`src/rtl/midi_uart_rx.sv`:
```
// rtl/midi_uart_rx.sv - 8N1 MIDI serial receiver with mid-bit sampling and framing checks
module midi_uart_rx #(
    parameter int CLOCK_FREQUENCY = 50_000_000,
    parameter int BAUD_RATE       = 31250,
    parameter int DATA_BITS       = 8,
    parameter int SYNC_STAGES     = 2
) (
    input  logic                 clock_50_000_000,
    input  logic                 reset_l,
    input  logic                 rx_serial,
    output logic [DATA_BITS-1:0] data_out,
    output logic                 data_out_ready,
    output logic                 framing_error
);

    localparam int CLKS_PER_BIT = CLOCK_FREQUENCY / BAUD_RATE;
    localparam int HALF_BIT     = CLKS_PER_BIT / 2;
    localparam int CNT_W        = $clog2(CLKS_PER_BIT);
    localparam int IDX_W        = (DATA_BITS > 1) ? $clog2(DATA_BITS) : 1;

    typedef enum logic [2:0] {
        IDLE,
        START,
        DATA,
        STOP,
        BREAK
    } state_t;

    state_t                 state;
    state_t                 state_next;
    logic [SYNC_STAGES-1:0] sync_q;
    logic                   rx_s;
    logic [CNT_W-1:0]       clk_cnt;
    logic [IDX_W-1:0]       bit_idx;
    logic [IDX_W-1:0]       bit_idx_next;
    logic [DATA_BITS-1:0]   shift_reg;
    logic                   half_hit;
    logic                   full_hit;
    logic                   shift_en;
    logic                   load_byte;
    logic                   stop_bad;

    // Preset to idle-high so reset never looks like a start edge.
    always_ff @(posedge clock_50_000_000 or negedge reset_l) begin
        if (!reset_l) begin
            sync_q <= '1;
        end else begin
            sync_q <= {sync_q[SYNC_STAGES-2:0], rx_serial};
        end
    end

    assign rx_s     = sync_q[SYNC_STAGES-1];
    assign half_hit = (clk_cnt == CNT_W'(HALF_BIT - 1));
    assign full_hit = (clk_cnt == CNT_W'(CLKS_PER_BIT - 1));

    always_comb begin
        state_next   = state;
        bit_idx_next = bit_idx;
        shift_en     = 1'b0;
        load_byte    = 1'b0;
        stop_bad     = 1'b0;
        case (state)
            IDLE: begin
                if (!rx_s) state_next = START;
            end
            START: begin
                if (half_hit) begin
                    if (rx_s) begin
                        state_next = IDLE;
                    end else begin
                        state_next   = DATA;
                        bit_idx_next = '0;
                    end
                end
            end
            DATA: begin
                if (full_hit) begin
                    shift_en = 1'b1;
                    if (bit_idx == IDX_W'(DATA_BITS - 1)) begin
                        state_next = STOP;
                    end else begin
                        bit_idx_next = bit_idx + 1'b1;
                    end
                end
            end
            STOP: begin
                if (full_hit) begin
                    if (rx_s) begin
                        load_byte  = 1'b1;
                        state_next = IDLE;
                    end else begin
                        stop_bad   = 1'b1;
                        state_next = BREAK;
                    end
                end
            end
            BREAK: begin
                // A held-low line must go high before another frame can start.
                if (rx_s) state_next = IDLE;
            end
            default: state_next = IDLE;
        endcase
    end

    always_ff @(posedge clock_50_000_000 or negedge reset_l) begin
        if (!reset_l) begin
            state          <= IDLE;
            clk_cnt        <= '0;
            bit_idx        <= '0;
            shift_reg      <= '0;
            data_out       <= '0;
            data_out_ready <= 1'b0;
            framing_error  <= 1'b0;
        end else begin
            state          <= state_next;
            bit_idx        <= bit_idx_next;
            data_out_ready <= load_byte;
            framing_error  <= stop_bad;
            // Restart the bit timer on every state change and after each data sample.
            if (state_next != state || shift_en) begin
                clk_cnt <= '0;
            end else begin
                clk_cnt <= clk_cnt + 1'b1;
            end
            if (shift_en) begin
                shift_reg <= {rx_s, shift_reg[DATA_BITS-1:1]};
            end
            if (load_byte) begin
                data_out <= shift_reg;
            end
        end
    end

endmodule

```
`config.mk`:
```
export PLATFORM = asap7
export DESIGN_NAME = midi_uart_rx
export DESIGN_NICKNAME = d
export VERILOG_FILES = /design/src/rtl/midi_uart_rx.sv
export SDC_FILE = /design/constraint.sdc
export NUM_CORES = 1
export LEC_CHECK = 0
export ABC_AREA = 1
export BUFFER_PORTS_ARGS = -buffer_cell BUFx4_ASAP7_75t_R
export CAP_MARGIN = 20
export CELL_PAD_IN_SITES_DETAIL_PLACEMENT = 0
export CELL_PAD_IN_SITES_GLOBAL_PLACEMENT = 1
export CORE_MARGIN = 1
export CORE_UTILIZATION = 44
export CORNER = WC
export DETAILED_ROUTE_END_ITERATION = 7
export PLACE_DENSITY = 0.88
export SYNTH_ARGS = -nofsm -noshare
export SYNTH_HDL_FRONTEND = slang
export SYNTH_SLANG_ARGS = --single-unit
```
`constraint.sdc`:
```
# times in ps, capacitances in fF
create_clock -name clock_50_000_000 -period 420 [get_ports clock_50_000_000]
set_input_delay 42 -clock clock_50_000_000 [delete_from_list [all_inputs] [get_ports clock_50_000_000]]
set_output_delay 42 -clock clock_50_000_000 [all_outputs]
set_load 1 [all_outputs]
```
`asap7_excerpts/config.mk`:
```
# Some lines of asap7/config.mk
# The design's config.mk overrides what is set with ?=.
export DONT_USE_CELLS          = *x1p*_ASAP7* *xp*_ASAP7*
export DONT_USE_CELLS          += SDF* ICG*
export PLACE_DENSITY ?= 0.60
export MIN_ROUTING_LAYER       ?= M2
export MIN_CLK_ROUTING_LAYER   ?= M4
export MAX_ROUTING_LAYER       ?= M7
```
`asap7_excerpts/tech.lef`:
```
# Some lines of asap7/lef/asap7_tech_1x_201209.lef
LAYER M1
  TYPE ROUTING ;
  DIRECTION VERTICAL ;
  PITCH 0.036 ;
  WIDTH 0.018 ;
END M1
LAYER M2
  TYPE ROUTING ;
  DIRECTION HORIZONTAL ;
  WIDTH 0.018 ;
  PITCH 0.045 0.036 ;
END M2
LAYER M3
  TYPE ROUTING ;
  DIRECTION VERTICAL ;
  PITCH 0.036 ;
  WIDTH 0.018 ;
END M3
LAYER M4
  TYPE ROUTING ;
  DIRECTION HORIZONTAL ;
  PITCH 0.048 ;
  WIDTH 0.024 ;
END M4
LAYER M5
  TYPE ROUTING ;
  DIRECTION VERTICAL ;
  PITCH 0.048 ;
  WIDTH 0.024 ;
END M5
LAYER M6
  TYPE ROUTING ;
  DIRECTION HORIZONTAL ;
  PITCH 0.064 ;
  WIDTH 0.032 ;
END M6
LAYER M7
  TYPE ROUTING ;
  DIRECTION VERTICAL ;
  PITCH 0.064 ;
  WIDTH 0.032 ;
  TYPE ROUTING ;
  DIRECTION VERTICAL ;
END M7
# Some lines of asap7/lef/asap7sc7p5t_28_R_1x_220121a.lef
SITE asap7sc7p5t
  CLASS CORE ;
  SIZE 0.054 BY 0.270 ;
END asap7sc7p5t
```
`asap7_excerpts/setRC.tcl`:
```
# Some lines of asap7/setRC.tcl
# kohm/um and fF/um, for estimates until the routed wires are extracted.
set_layer_rc -layer M2 -resistance 4.62311E-02 -capacitance 1.84542E-01
set_layer_rc -layer M3 -resistance 3.63251E-02 -capacitance 1.53955E-01
set_layer_rc -layer M4 -resistance 2.03083E-02 -capacitance 1.89434E-01
set_layer_rc -layer M5 -resistance 1.93005E-02 -capacitance 1.71593E-01
set_layer_rc -layer M6 -resistance 1.18619E-02 -capacitance 1.76146E-01
set_layer_rc -layer M7 -resistance 1.25311E-02 -capacitance 1.47030E-01
set_wire_rc -signal -resistance 3.23151E-02 -capacitance 1.73323E-01
set_wire_rc -clock -resistance 5.13971E-02 -capacitance 1.44549E-01
```
`asap7_excerpts/cells.lib`:
```
/* Excerpt of the cell library that the flow read, with its values unchanged. It holds, for a
   selection of cell families, the type with the most instances after synthesis of run 1. It also
   covers part of the worst setup path after synthesis of run 1. Delay tables are given for some
   arcs of that path. The other tables are samples, cut to their first index points. Units and
   nominal conditions, the same in each file, are given once. Other cells, attributes and tables are
   omitted. */
/* asap7/lib/NLDM/asap7sc7p5t_AO_RVT_SS_nldm_211120.lib.gz */
library (asap7sc7p5t_AO_RVT_SS_nldm_211120) {
  delay_model : table_lookup;
  capacitive_load_unit (1,ff);
  leakage_power_unit : "1pW";
  time_unit : "1ps";
  voltage_unit : "1V";
  nom_temperature : 100;
  nom_voltage : 0.63;
  operating_conditions (PVT_0P63V_100C) {
    process : 1;
    temperature : 100;
    voltage : 0.63;
  }
  cell (AO21x1_ASAP7_75t_R) {
    area : 0.08748;
    leakage_power () {
      value : 1595.57;
    }
    pin (Y) {
      direction : output;
      function : "(A1 * A2) + (B)";
    }
    pin (A1) {
      direction : input;
      capacitance : 0.514506;
      rise_capacitance : 0.514506;
      fall_capacitance : 0.50706;
    }
    pin (A2) {
      direction : input;
      capacitance : 0.528252;
      rise_capacitance : 0.528014;
      fall_capacitance : 0.528252;
    }
    pin (B) {
      direction : input;
      capacitance : 0.529141;
      rise_capacitance : 0.525341;
      fall_capacitance : 0.529141;
    }
  }
}
/* asap7/lib/NLDM/asap7sc7p5t_INVBUF_RVT_SS_nldm_220122.lib.gz */
library (asap7sc7p5t_INVBUF_RVT_SS_nldm_211120) {
  cell (INVx1_ASAP7_75t_R) {
    area : 0.04374;
    leakage_power () {
      value : 707.158;
    }
    pin (Y) {
      direction : output;
      function : "!A";
    }
    pin (A) {
      direction : input;
      capacitance : 0.578766;
      rise_capacitance : 0.578766;
      fall_capacitance : 0.578112;
    }
  }
}
/* asap7/lib/NLDM/asap7sc7p5t_SEQ_RVT_SS_nldm_220123.lib */
library (asap7sc7p5t_SEQ_RVT_SS_nldm_220123) {
  power_lut_template (passive_power_template_7x1) {
    variable_1 : input_transition_time;
  }
  cell (DFFASRHQNx1_ASAP7_75t_R) {
    area : 0.37908;
    leakage_power () {
      value : 4004.39;
    }
    pin (QN) {
      direction : output;
      function : "IQN";
    }
    pin (CLK) {
      direction : input;
      capacitance : 0.433982;
      rise_capacitance : 0.433982;
      fall_capacitance : 0.433396;
      internal_power () {
        when : "(!D * !RESETN * !SETN * !QN)";
        rise_power (passive_power_template_7x1) {
          index_1 ("5, 10");
          values ( \
            "0.212268, 0.210696" \
          );
        }
      }
    }
    pin (D) {
      direction : input;
      capacitance : 0.527811;
      rise_capacitance : 0.527811;
      fall_capacitance : 0.521693;
    }
    pin (RESETN) {
      direction : input;
      capacitance : 0.704025;
      rise_capacitance : 0.704025;
      fall_capacitance : 0.701066;
    }
    pin (SETN) {
      direction : input;
      capacitance : 1.02641;
      rise_capacitance : 1.02641;
      fall_capacitance : 1.0259;
    }
    ff (IQN,IQNN) {
      clear : "!SETN";
      clocked_on : "CLK";
      next_state : "!D";
      preset : "!RESETN";
    }
  }
}
/* asap7/lib/NLDM/asap7sc7p5t_SIMPLE_RVT_SS_nldm_211120.lib.gz */
library (asap7sc7p5t_SIMPLE_RVT_SS_nldm_211120) {
  lu_table_template (delay_template_7x7_x1) {
    variable_1 : input_net_transition;
    variable_2 : total_output_net_capacitance;
  }
  power_lut_template (power_template_7x7_x1) {
    variable_1 : input_transition_time;
    variable_2 : total_output_net_capacitance;
  }
  cell (AND3x2_ASAP7_75t_R) {
    area : 0.10206;
    pin (Y) {
      direction : output;
      function : "(A * B * C)";
      timing () {
        related_pin : "A";
        timing_sense : positive_unate;
        timing_type : combinational;
        cell_rise (delay_template_7x7_x1) {
          index_1 ("5, 10, 20, 40, 80, 160, 320");
          index_2 ("1.44, 2.88, 5.76, 11.52, 23.04, 46.08, 92.16");
          values ( \
            "39.347, 45.9631, 57.0417, 76.6989, 114.137, 188.136, 335.773", \
            "40.6604, 47.2846, 58.4741, 78.1009, 115.529, 189.483, 337.114", \
            "43.343, 49.9639, 61.0295, 80.6889, 118.134, 192.142, 339.798", \
            "49.6849, 56.2925, 67.3672, 86.9997, 124.438, 198.465, 346.096", \
            "60.5579, 67.3084, 78.4107, 98.093, 135.591, 209.623, 357.276", \
            "76.2499, 83.1626, 94.417, 114.356, 152.178, 226.281, 373.93", \
            "98.7731, 106.328, 118.074, 138.161, 175.937, 250.391, 398.169" \
          );
        }
      }
    }
    pin (A) {
      direction : input;
      capacitance : 0.548068;
      rise_capacitance : 0.547896;
      fall_capacitance : 0.548068;
    }
    pin (B) {
      direction : input;
      capacitance : 0.509482;
      rise_capacitance : 0.509482;
      fall_capacitance : 0.499963;
    }
    pin (C) {
      direction : input;
      capacitance : 0.542222;
      rise_capacitance : 0.542222;
      fall_capacitance : 0.531635;
    }
  }
  cell (NAND2x1_ASAP7_75t_R) {
    area : 0.08748;
    leakage_power () {
      value : 1019.9;
    }
    pin (Y) {
      direction : output;
      function : "(!A) + (!B)";
      internal_power () {
        related_pin : "B";
        rise_power (power_template_7x7_x1) {
          index_1 ("5, 10");
          index_2 ("0.72, 1.44, 2.88");
          values ( \
            "0.154834, 0.159677, 0.1632", \
            "0.148475, 0.154539, 0.158739" \
          );
        }
      }
    }
    pin (A) {
      direction : input;
      capacitance : 0.924899;
      rise_capacitance : 0.924899;
      fall_capacitance : 0.89242;
    }
    pin (B) {
      direction : input;
      capacitance : 0.924444;
      rise_capacitance : 0.924352;
      fall_capacitance : 0.924444;
    }
  }
  cell (NAND2x2_ASAP7_75t_R) {
    area : 0.1458;
    pin (Y) {
      direction : output;
      function : "(!A) + (!B)";
      timing () {
        related_pin : "A";
        timing_sense : negative_unate;
        timing_type : combinational;
        cell_rise (delay_template_7x7_x1) {
          index_1 ("5, 10, 20, 40, 80, 160, 320");
          index_2 ("1.44, 2.88, 5.76, 11.52, 23.04, 46.08, 92.16");
          values ( \
            "14.9788, 19.7408, 29.1277, 47.7103, 84.7072, 158.603, 306.278", \
            "16.5753, 21.4107, 30.8339, 49.3791, 86.3602, 160.253, 307.951", \
            "20.1572, 24.9434, 34.3372, 53.0471, 89.985, 163.855, 311.448", \
            "26.9107, 32.4294, 42.0363, 60.6491, 97.5008, 171.612, 319.225", \
            "36.1558, 43.7543, 56.1302, 75.4847, 112.696, 186.399, 333.479", \
            "49.1824, 59.5327, 76.3554, 102.763, 143.117, 216.346, 364.073", \
            "67.3829, 81.1114, 104.489, 140.432, 195.75, 278.498, 424.51" \
          );
        }
      }
    }
    pin (A) {
      direction : input;
      capacitance : 1.79122;
      rise_capacitance : 1.79122;
      fall_capacitance : 1.73033;
    }
    pin (B) {
      direction : input;
      capacitance : 1.91095;
      rise_capacitance : 1.91095;
      fall_capacitance : 1.90864;
    }
  }
  cell (NOR2x1_ASAP7_75t_R) {
    area : 0.08748;
    leakage_power () {
      value : 1352.53;
    }
    pin (Y) {
      direction : output;
      function : "(!A * !B)";
    }
    pin (A) {
      direction : input;
      capacitance : 0.940205;
      rise_capacitance : 0.913092;
      fall_capacitance : 0.940205;
    }
    pin (B) {
      direction : input;
      capacitance : 0.955654;
      rise_capacitance : 0.955654;
      fall_capacitance : 0.953931;
    }
  }
  cell (NOR3x2_ASAP7_75t_R) {
    area : 0.2916;
    pin (Y) {
      direction : output;
      function : "(!A * !B * !C)";
      timing () {
        related_pin : "C";
        timing_sense : negative_unate;
        timing_type : combinational;
        cell_fall (delay_template_7x7_x1) {
          index_1 ("5, 10, 20, 40, 80, 160, 320");
          index_2 ("1.44, 2.88, 5.76, 11.52, 23.04, 46.08, 92.16");
          values ( \
            "15.9177, 19.8039, 27.2253, 41.6386, 69.9413, 126.12, 238.13", \
            "17.7288, 21.6275, 29.0193, 43.4943, 71.7692, 127.888, 239.863", \
            "21.2642, 25.1275, 32.5828, 46.9187, 75.3481, 131.46, 243.295", \
            "28.7458, 32.8312, 40.3916, 54.3259, 82.9034, 139.047, 250.673", \
            "39.8895, 45.4417, 54.8508, 70.2246, 98.4363, 154.093, 265.65", \
            "56.3243, 63.8, 76.6044, 97.2103, 129.746, 185.344, 296.882", \
            "80.7267, 91.1199, 107.687, 136.342, 180.396, 247.817, 360.574" \
          );
        }
      }
    }
    pin (A) {
      direction : input;
      capacitance : 2.50344;
      rise_capacitance : 2.50344;
      fall_capacitance : 2.49566;
    }
    pin (B) {
      direction : input;
      capacitance : 2.43679;
      rise_capacitance : 2.37101;
      fall_capacitance : 2.43679;
    }
    pin (C) {
      direction : input;
      capacitance : 2.24021;
      rise_capacitance : 2.15452;
      fall_capacitance : 2.24021;
    }
  }
}
```
* Use of the excerpt's cells after synthesis of run 1 *
instances and area
  cell type                      number  area (sq um)
  INVx1                          38      1.662
  DFFASRHQNx1                    37      14.026
  NAND2x1                        21      1.837
  NOR2x1                         17      1.487
  AO21x1                         16      1.400
  AND3x2                         8       0.816
  NAND2x2                        5       0.729
  NOR3x2                         1       0.292
  types not in the excerpt (20)  60      6.576
  all cells                      203     28.825

* Cell delays on the worst setup path before layout of run 1 *
OpenSTA, ideal clock, no wires.

launch
  kind = reg2reg
  clock arrival at the launching flip-flop = 0.0 ps

arc by arc
  cell type    arc      edge in and out  input transition (ps)  fanout  output load (fF)  cell delay (ps)
  DFFASRHQNx1  CLK->QN  rise->rise       0.0                    4       4.48              107.6
  NOR3x2       C->Y     rise->fall       83.7                   3       3.69              49.0
  NAND2x2      B->Y     fall->rise       48.3                   7       7.27              47.2
  INVx2        A->Y     rise->fall       64.6                   1       1.73              22.2
  NAND2x2      A->Y     fall->rise       23.4                   3       3.25              27.4
  NOR2x2       B->Y     rise->fall       35.0                   4       4.72              29.4
  INVx5        A->Y     fall->rise       34.7                   8       5.61              21.9
  NAND2x2      B->Y     rise->fall       25.5                   2       2.39              17.6
  NOR2x2       A->Y     fall->rise       20.2                   10      5.80              32.4
  AND3x2       A->Y     rise->rise       50.7                   1       0.53              48.4

at the end point
  arrival time = 403.1 ps
  data required time = 384.7 ps
  setup slack = -18.4 ps

==> flow_metrics.tcl, run 1 <==
set metrics [dict create \
    vias 1839 \
    hp-class "input pin to asynchronous set/reset pin" \
    dieWidth_microns 10.09 \
    path_clk_slew_ps 52 \
    critPathRequiredTime_ps 471 \
    antenna_left 0 \
    synth_area_sq_um 28.83 \
    p_seq_share_pct 45.1 \
    cts_buffers 5 \
    grt-busiest-layer "M3" \
    yosys_warnings 1 \
    core_sq_um 63.00 \
    cp-start-kind "flop" \
    clock-root-buffer "BUFx2" \
    wl_m4_microns 35 \
    slew_headroom_pct 58.94 \
    grt_max_degree 38 \
    synth.distinct_cells 28 \
    top_level_ports 13 \
    vias_per_cell 5.300 \
    drtIter0Drc 29 \
    critPathKind "flop to flop" \
    worst-slew-pin-transition_ps 131.4 \
    cp_cell_sequence "NOR3x2 -> NAND2x2 -> BUFx6f -> OAI21x1 -> NAND2x1 -> OAI21x1 -> NOR2x2 -> AND3x2" \
    place_ws_ps -2.468 \
    worst-path-buf-inv 1 \
    finalHoldWorstSlack_ps 2.364 \
    ys_seq_elements 37 \
    fin_skew_ps 7.351 \
    drive_gt1_share_pct 31.49 \
    grt_setup_unrepaired "true" \
    drc 0 \
    synth_flop_cell "DFFASRHQNx1" \
    synth_top_area_share_pct 48.66 \
    period_share_pct 100.6 \
    use_m2_pct 12.05 \
    violations "negative setup slack" \
    async_reset_ff_share_pct 100.0 \
    yosys-top-cells-count "38 x INVx1, 37 x DFFASRHQNx1, 21 x NAND2x1" \
    cp_max_fo 5 \
    p_sw_share_pct 28.34 \
    rows 29 \
    finalWirelength_microns 427 \
    vdd_drop_max_mv 0.9538 \
    netlist_instances 203 \
    fill_cells 348 \
    wire_per_inst_microns 1.231 \
    power_switching_w 0.00002972 \
    min_period_ps 422.5 \
    crit_family "simple AND/OR/NAND/NOR gates" \
    cap_violations 0 \
    yosysTopAreaCell "DFFASRHQNx1" \
    crit_path_end_kind "flop" \
    fin_tns_setup_ps -6.459 \
    pwr-share-clk_pct 50.4 \
    seqCellArea_sq_um 14.03 \
    dr.pass1.iters 3 \
    worst_slack_ps -2.453 \
    share_comb_of_total_power_pct 4.5 \
    die-area_sq_um 101.9 \
    p_leak_nw 443.9 \
    initial_core_util_pct 45.75 \
    portBuffers 12 \
    grt_pass1_vias 1800 \
    dp_hpwl_microns 317.5 \
    dieHeight_microns 10.09 \
    path_common_cell "OAI21x1" \
    critPathArrivalTime_ps 473 \
    multi_input_area_sq_um 12.35 \
    synth.most_common_cell "INVx1" \
    synthToLayoutAreaGrowth_pct 25.80 \
    avgSynthCellArea_sq_um 0.1420 \
    internal_power_w 0.00007471 \
    layout.nets 291 \
    finalHoldViolCount 0 \
    status "complete, but fails checks" \
    gp_congestion 0.5148 \
    post_dp_cell_area_sq_um 34.54 \
    maxSlewViolCount 0 \
    postLayoutCellArea_sq_um 36.26 \
    grt_pass1_wl_microns 741 \
    cts_tree "built" \
    fmax_mhz 2367 \
    finalSetupViolations 3 \
    clkLatencyLatePin_ps 77 \
    grt.overflow.total 0 \
    wl_m2_microns 162 \
    num_antenna_cells 0 \
    yosysSeqAreaShare_pct 48.66 \
    clock_sinks 37 \
    clock_path_buffers 2 \
    cp_slowest_cell "DFFASRHQNx1" \
    m3_length_microns 224 \
    m4_usage_pct 2.068 \
    slowest_delay_ps 115 \
    synth_area_leaders "DFFASRHQNx1 49%, NAND2x1 6.4%, INVx1 5.8%" \
    htree_num_levels 2 \
    grt_use_m3_pct 12.07 \
    largest_reg_flops 11 \
    power_density_mw_per_mm2 2892 \
    grt_usage_pct 5.649 \
]
-- worst reg2reg max path, stage by stage, from the launching register on --
cell and delay, ps:
DFFASRHQNx1 115, NOR3x2 41, NAND2x2 41, BUFx6f 35, OAI21x1 17, NAND2x1 30
OAI21x1 35, NOR2x2 35, AND3x2 48
-- layer usage --
layer / share of wire (%) / vias up
M3: 52 / 66
M2: 38 / 1007
M4: 8.2 / 7
M1: - / 759
M5: 1.2 / 0
M7: 0 / -
M6: 0 / 0
-- layout by cell type, fill, tap and decap left out, types with 5 or more instances in the layout --
cell type and count:
INVx1 38, DFFASRHQNx1 37, TIEHIx1 37, BUFx2 37, NAND2x1 21, NOR2x1 17, AO21x1 16, AND3x1 14
BUFx4 12, AND2x2 11, OAI21x1 8, AND3x2 8, NAND2x2 5
-- final timing paths --
kind / start / end / slack [ps] / depth (start not counted)
setup / recovery: clk_cnt[2] / clk_cnt[3] / -2 / 8
hold / removal: reset_l / data_out[0] / 2 / 2
setup reg to reg: clk_cnt[2] / clk_cnt[3] / -2 / 8
hold reg to reg: sync_q[0] / sync_q[1] / 68 / 1
max in group asynchronous: reset_l / sync_q[0] / 342 / 2
min in group clock_50_000_000: rx_serial / sync_q[0] / 22 / 3
-- kinds of logic after synthesis --
logic type	share of synthesized area [%]
XOR/XNOR	0.5564
AND/OR/NAND/NOR	30.91
AO/OA/AOI/OAI	10.88
buffers and inverters	8.852
flip-flops	48.66
other	0.1517
-- power groups by stage --
stage	sequential [W]	clock, W	combinational [W]
final	0.0000473	0.0000528	0.00000474
after global placement	0.0000489	0	0.00000428
after floorplan	0.0000489	0	0.00000229
after CTS	0.0000473	0.0000537	0.00000469
after global routing	0.0000473	0.0000560	0.00000518
after detailed placement	0.0000489	0	0.00000431
-- per-stage QoR --
step | instances | util [%] | total power [W]
global placement | 329 | 54.83 | 0.00005322
finish | 347 | 57.56 | 0.0001049
detailed placement | 329 | 54.83 | 0.00005326
CTS | 344 | 57.21 | 0.0001057
global route | 347 | 57.56 | 0.0001085
floorplan | 239 | - | 0.00005119
-- layout make-up --
cell class	instances	area share [%]
well taps	58	4.664
flip-flops and latches	37	38.68
inverters	42	5.388
clock buffers	8	2.332
repair buffers	45	10.41
multi-input cells	120	34.06
tie cells	37	4.463
-- what timing repair did --
action                                  4_1_cts  5_1_grt
setup buffers                                 3        3
endpoints found under the setup margin        8       11
gates cloned                                  1        0
hold endpoints to repair                     36        0
resized for setup                             1        0
pin swaps                                     2       13
hold buffers                                  3        0
Note: power is estimated with default switching activity, not from simulation.
==> run 2: changes to the inputs <==
--- a/config.mk
+++ b/config.mk
@@ -8,13 +8,12 @@
 export ABC_AREA = 1
 export BUFFER_PORTS_ARGS = -buffer_cell BUFx4_ASAP7_75t_R
 export CAP_MARGIN = 20
-export CELL_PAD_IN_SITES_DETAIL_PLACEMENT = 0
-export CELL_PAD_IN_SITES_GLOBAL_PLACEMENT = 1
 export CORE_MARGIN = 1
-export CORE_UTILIZATION = 44
+export CORE_UTILIZATION = 50
 export CORNER = WC
 export DETAILED_ROUTE_END_ITERATION = 7
-export PLACE_DENSITY = 0.88
+export PLACE_DENSITY = 0.82
+export SKIP_LAST_GASP = 1
 export SYNTH_ARGS = -nofsm -noshare
 export SYNTH_HDL_FRONTEND = slang
 export SYNTH_SLANG_ARGS = --single-unit
==> run 2 against run 1 <==
Net effect:
- the run now ends clean
- wire length shrank 1.9%
- maximum frequency grew 1.7%
- hold slack gained 17 ps
- clock skew grew 2.4 ps
- highest routed layer unchanged
==> flow_metrics.tcl, run 2 (synthesized netlist as in run 1, its figures left out) <==
set metrics [dict create \
    cp-start-kind "flop" \
    instances_no_fill 345 \
    cts_tree "built" \
    seqCellArea_sq_um 14.03 \
    finalSetupViolations 0 \
    maxSlewViolCount 0 \
    vias_per_cell 5.316 \
    multi_input_area_sq_um 12.41 \
    vdd_drop_max_mv 0.8024 \
    cp_max_fo 5 \
    dp_cells 325 \
    dr.pass1.iters 4 \
    drive_gt1_share_pct 32.30 \
    dp_hpwl_microns 319.2 \
    period_share_pct 98.94 \
    dieWidth_microns 9.592 \
    cts_buffers 5 \
    largest_reg_flops 11 \
    min_period_ps 415.6 \
    drc 0 \
    fin_skew_ps 9.759 \
    clock_path_buffers 2 \
    grt.overflow.total 0 \
    worst_slack_ps 4.439 \
    r2r_end "clk_cnt[8]" \
    layout.nets 293 \
    finalHoldViolCount 0 \
    r2r-start "clk_cnt[5]" \
    place_ws_ps 3.795 \
    gp_congestion 0.5267 \
    p_seq_share_pct 48.2 \
    hp-class "input pin to asynchronous set/reset pin" \
    crit_path_end_kind "flop" \
    postLayoutCellArea_sq_um 36.14 \
    clkLatencyLatePin_ps 79 \
    clock_sinks 37 \
    finalWirelength_microns 419 \
    vias 1834 \
    antenna_left 0 \
    p_sw_share_pct 31.31 \
    critPathKind "flop to flop" \
    path_common_cell "NOR2x2" \
    rows 27 \
    initial_core_util_pct 52.30 \
    critPathArrivalTime_ps 467 \
    internal_power_w 0.00006697 \
    die-area_sq_um 92.01 \
    fin_tns_setup_ps 0 \
    top_level_ports 13 \
    grt_max_degree 35 \
    dieHeight_microns 9.592 \
    fmax_mhz 2406 \
    power_density_mw_per_mm2 2715 \
    clock-root-buffer "BUFx2" \
    htree_num_levels 2 \
    cp_cell_sequence "INVx3 -> NAND2x2 -> NOR2x2 -> NAND2x2 -> NOR2x2 -> AOI21x1 -> OAI21x1 -> NOR2x2 -> AND3x2" \
    grt_pass1_vias 1759 \
    status "finished, final reports clean" \
    portBuffers 12 \
    r2r_slack_ps 4 \
    synthToLayoutAreaGrowth_pct 25.39 \
    post_dp_cell_area_sq_um 34.42 \
    r2r_cells 9 \
    layout_common_cells "39 x BUFx2, 38 x INVx1, 37 x DFFASRHQNx1, 37 x TIEHIx1, 21 x NAND2x1" \
    num_antenna_cells 0 \
    grt_setup_unrepaired "true" \
    p_leak_nw 441.1 \
    worst-slew-pin-transition_ps 121.3 \
    path_clk_slew_ps 56 \
    pwr-share-clk_pct 46.8 \
    critPathRequiredTime_ps 472 \
    cap_violations 0 \
    cp_slowest_cell "DFFASRHQNx1" \
    slowest_delay_ps 118 \
    slew_headroom_pct 62.09 \
    final_common_cell "BUFx2" \
    wire_per_inst_microns 1.214 \
    grt_pass1_wl_microns 739 \
    fill_cells 299 \
    drtIter0Drc 24 \
    share_comb_of_total_power_pct 5.1 \
    power_switching_w 0.00003072 \
    grt_usage_pct 6.342 \
    core_sq_um 55.11 \
]
run 2: cell types whose count changed in the layout (fill, tap and decap cells not counted):
cell	before	now
BUFx6f	2	1
INVx3	1	3
BUFx2	37	39
BUFx10	2	1
NOR2x1	17	16
NOR2x2	4	5
run 2: worst max-delay path: cells and delay by family (launching register included):
family / cells / cell delay [ps]
AND/OR/NAND/NOR: 6 / 174
flip-flops: 1 / 118
AO/OA/AOI/OAI: 2 / 72
buffers and inverters: 1 / 23
run 2: repair_timing:
item                                    CTS  global route
resized for setup                         2             0
endpoints found under the hold margin    38             0
pin swaps                                 4             5
setup buffers                             2             4
hold buffers                              5             0
gates cloned                              1             0
endpoints found under the setup margin    8            10
run 2: per-layer routing:
| layer | GRT usage, % | wire length (microns) |
|---|---|---|
| M5 | 1.477 | 6 |
| M6 | 0 | 0 |
| M4 | 2.327 | 28 |
| M3 | 13.83 | 228 |
| M2 | 13.18 | 156 |
| M7 | 0 | 0 |
run 2: worst max path at each step:
stage / end / from / cells past startpoint
after floorplan: clk_cnt[1] / clk_cnt[0] / 9
after global placement: clk_cnt[1] / clk_cnt[2] / 9
after detailed placement: clk_cnt[1] / clk_cnt[7] / 9
after CTS: clk_cnt[7] / clk_cnt[5] / 9
after global routing: clk_cnt[7] / clk_cnt[5] / 9
final: clk_cnt[8] / clk_cnt[5] / 9
run 2: layout make-up:
type	count	share of cell area [%]
clock inverter	2	0.4034
tap	54	4.357
multi-input combinational	120	34.33
sequential	37	38.81
tie	37	4.478
inverter	42	5.405
clock buffer	6	1.573
timing repair buffer	47	10.65
run 2: stage by stage:
| stage | util, % | total power [W] | hold WS [ps] |
|---|---|---|---|
| floorplan | - | 0.00005119 | -0.8424 |
| global placement | 62.46 | 0.00005319 | 60.50 |
| detailed placement | 62.46 | 0.00005321 | 60.57 |
| CTS | 65.05 | 0.00009938 | 16.44 |
| global route | 65.58 | 0.0001023 | 10.47 |
| finish | 65.58 | 0.00009813 | 18.92 |
run 2: power groups by stage:
stage	clock, W	combinational (W)	sequential, W
final	0.0000459	0.00000497	0.0000473
after global routing	0.0000496	0.00000543	0.0000473
after CTS	0.0000472	0.00000492	0.0000473
after detailed placement	0	0.00000429	0.0000489
after global placement	0	0.00000427	0.0000489
after floorplan	0	0.00000229	0.0000489
==> run 3: changes to the inputs <==
--- a/config.mk
+++ b/config.mk
@@ -11,6 +11,8 @@
 export CORE_MARGIN = 1
 export CORE_UTILIZATION = 50
 export CORNER = WC
+export CTS_BUF_LIST = BUFx8_ASAP7_75t_R
+export CTS_CLUSTER_DIAMETER = 5
 export DETAILED_ROUTE_END_ITERATION = 7
 export PLACE_DENSITY = 0.82
 export SKIP_LAST_GASP = 1
==> run 3 against run 2 <==
Net effect:
- clock power up 36%
- sequential share of layout area decreased by 0.062 points
- register-to-register slack improved by 8 ps
- hold slack lost 6.3 ps
- global-route usage fell by 0.19 points
- core utilization up 0.11 points
- via count down 0.98%
- critical path depth did not move
- wire length rose by 0.48%
- cell area increased by 0.16%
- flip-flop and latch count did not move
- count of clock-buffer cells in the layout decreased by 1
==> flow_metrics.tcl, run 3 (synthesized netlist as in run 1, its figures left out) <==
set metrics [dict create \
    finalWirelength_microns 421 \
    min_path_cells 2 \
    m3_length_microns 225 \
    clock_path_buffers 2 \
    wl_m2_microns 160 \
    period_share_pct 96.98 \
    vias 1816 \
    wire_per_inst_microns 1.238 \
    pwr-share-clk_pct 54.3 \
    path_common_cell "NOR2x2" \
    fin_skew_ps 3.673 \
    min_from "rx_serial" \
    hp-class "input pin to flop" \
    largest_reg_flops 11 \
    dieWidth_microns 9.592 \
    vdd_drop_max_mv 1.202 \
    cp_slowest_cell "DFFASRHQNx1" \
    crit_path_start "clk_cnt[5]" \
    layout_common_cells "38 x INVx1, 37 x DFFASRHQNx1, 37 x TIEHIx1" \
    min_period_ps 407.3 \
    r2r_cells 9 \
    final_common_cell "INVx1" \
    power_switching_w 0.00003232 \
    grt_usage_pct 6.156 \
    portBuffers 12 \
    p_leak_nw 443.4 \
    gp_congestion 0.5267 \
    critPathRequiredTime_ps 458 \
    critPathKind "flop to flop" \
    r2r_slack_ps 13 \
    cp-start-kind "flop" \
    share_comb_of_total_power_pct 4.0 \
    power_density_mw_per_mm2 3167 \
    fmax_mhz 2455 \
    r2r-start "clk_cnt[5]" \
    synthToLayoutAreaGrowth_pct 25.59 \
    worstHoldEndpoint "sync_q[0]" \
    cp_cell_sequence "INVx3 -> NAND2x2 -> NOR2x2 -> NAND2x2 -> NOR2x2 -> AOI21x1 -> OAI21x1 -> NOR2x2 -> AND3x2" \
    vias_per_cell 5.341 \
    cap_violations 0 \
    maxSlewViolCount 0 \
    drc 0 \
    r2r_end "clk_cnt[8]" \
    antenna_left 0 \
    dieHeight_microns 9.592 \
    dp_hpwl_microns 319.2 \
    clock_sinks 37 \
    p_sw_share_pct 28.19 \
    layout.nets 288 \
    finalHoldWorstSlack_ps 12.58 \
    initial_core_util_pct 52.30 \
    die-area_sq_um 92.01 \
    finalHoldViolCount 0 \
    dr.pass1.iters 3 \
    wl_m4_microns 28 \
    grt_max_degree 38 \
    drtIter0Drc 27 \
    top_level_ports 13 \
    grt_pass1_wl_microns 717 \
    crit_path_end_kind "flop" \
    final_util_pct 65.69 \
    cp_max_fo 5 \
    critPathArrivalTime_ps 446 \
    cts_tree "built" \
    drive_gt1_share_pct 31.47 \
    internal_power_w 0.00008188 \
    num_antenna_cells 0 \
    path_clk_slew_ps 23 \
    grt_pass1_vias 1720 \
    core_sq_um 55.11 \
    grt.overflow.total 0 \
    status "finished, final reports clean" \
    slew_headroom_pct 58.96 \
    clkLatencyLatePin_ps 67 \
    p_seq_share_pct 41.7 \
    finalSetupViolations 0 \
    rows 27 \
    htree_num_levels 2 \
    clock-root-buffer "BUFx8" \
    slowest_delay_ps 109 \
    cts_buffers 5 \
    power_w 0.0001146 \
    worst-slew-pin-transition_ps 131.3 \
]
-- run 3: changes by cell type in the layout (fill, tap and decap cells not counted), sizes merged --
| cell | change |
|---|---|
| BUF | -6 |
| INV | +1 |
-- run 3: how the worst max path moves through the flow --
stage	end	cells past startpoint
floorplan	clk_cnt[1]	9
global placement	clk_cnt[1]	9
detailed placement	clk_cnt[1]	9
CTS	clk_cnt[7]	10
global route	clk_cnt[7]	9
finish	clk_cnt[8]	9
-- run 3: power groups by stage --
stage	logic [W]	registers, W	clock network, W
after global routing	0.00000504	0.0000478	0.0000655
after CTS	0.00000453	0.0000478	0.0000631
after global placement	0.00000427	0.0000489	0
after floorplan	0.00000229	0.0000489	0
final	0.00000460	0.0000478	0.0000623
after detailed placement	0.00000429	0.0000489	0
-- run 3: repair_timing --
item                                   4_1_cts  5_1_grt
setup buffers                                0        4
resized for setup                            0        3
setup endpoints to repair                    0       10
hold buffers                                 2        0
endpoints found under the hold margin        2        0
-- run 3: critical path: cells and delay by family (launching register included) --
kind / cells / cell delay (ps)
compound gates: 2 / 72
buf+inv: 1 / 23
flops: 1 / 109
simple gates: 6 / 172
-- run 3: final cells by class --
class                   count  area [sq um]
repair buffers             42         3.485
flip-flops and latches     37         14.03
clock buffers               5        0.8748
clock inverters             3        0.2041
well taps                  54         1.575
tie cells                  37         1.618
fillers                   291         18.91
multi-input cells         120         12.47
inverters                  42         1.954
-- run 3: stage by stage --
stage	cells	area [sq um]	setup WS (ps)	setup TNS [ps]
detailed placement	325	34.42	3.795	0
global placement	325	34.42	5.139	0
global route	340	36.20	-0.2711	-0.5588
finish	340	36.20	12.67	0
floorplan	239	30.40	-12.21	-101.1
CTS	335	35.65	1.037	0
-- run 3: per-layer routing --
metal  up-vias  global-route usage [%]  part of all wire (%)
M1         753                       -                     -
M2        1008                   12.57                    38
M3          47                   13.30                    53
M4           8                   2.464                   6.7
M5           0                   1.620                   1.7
M6           0                       0                     0
M7           -                       0                     0
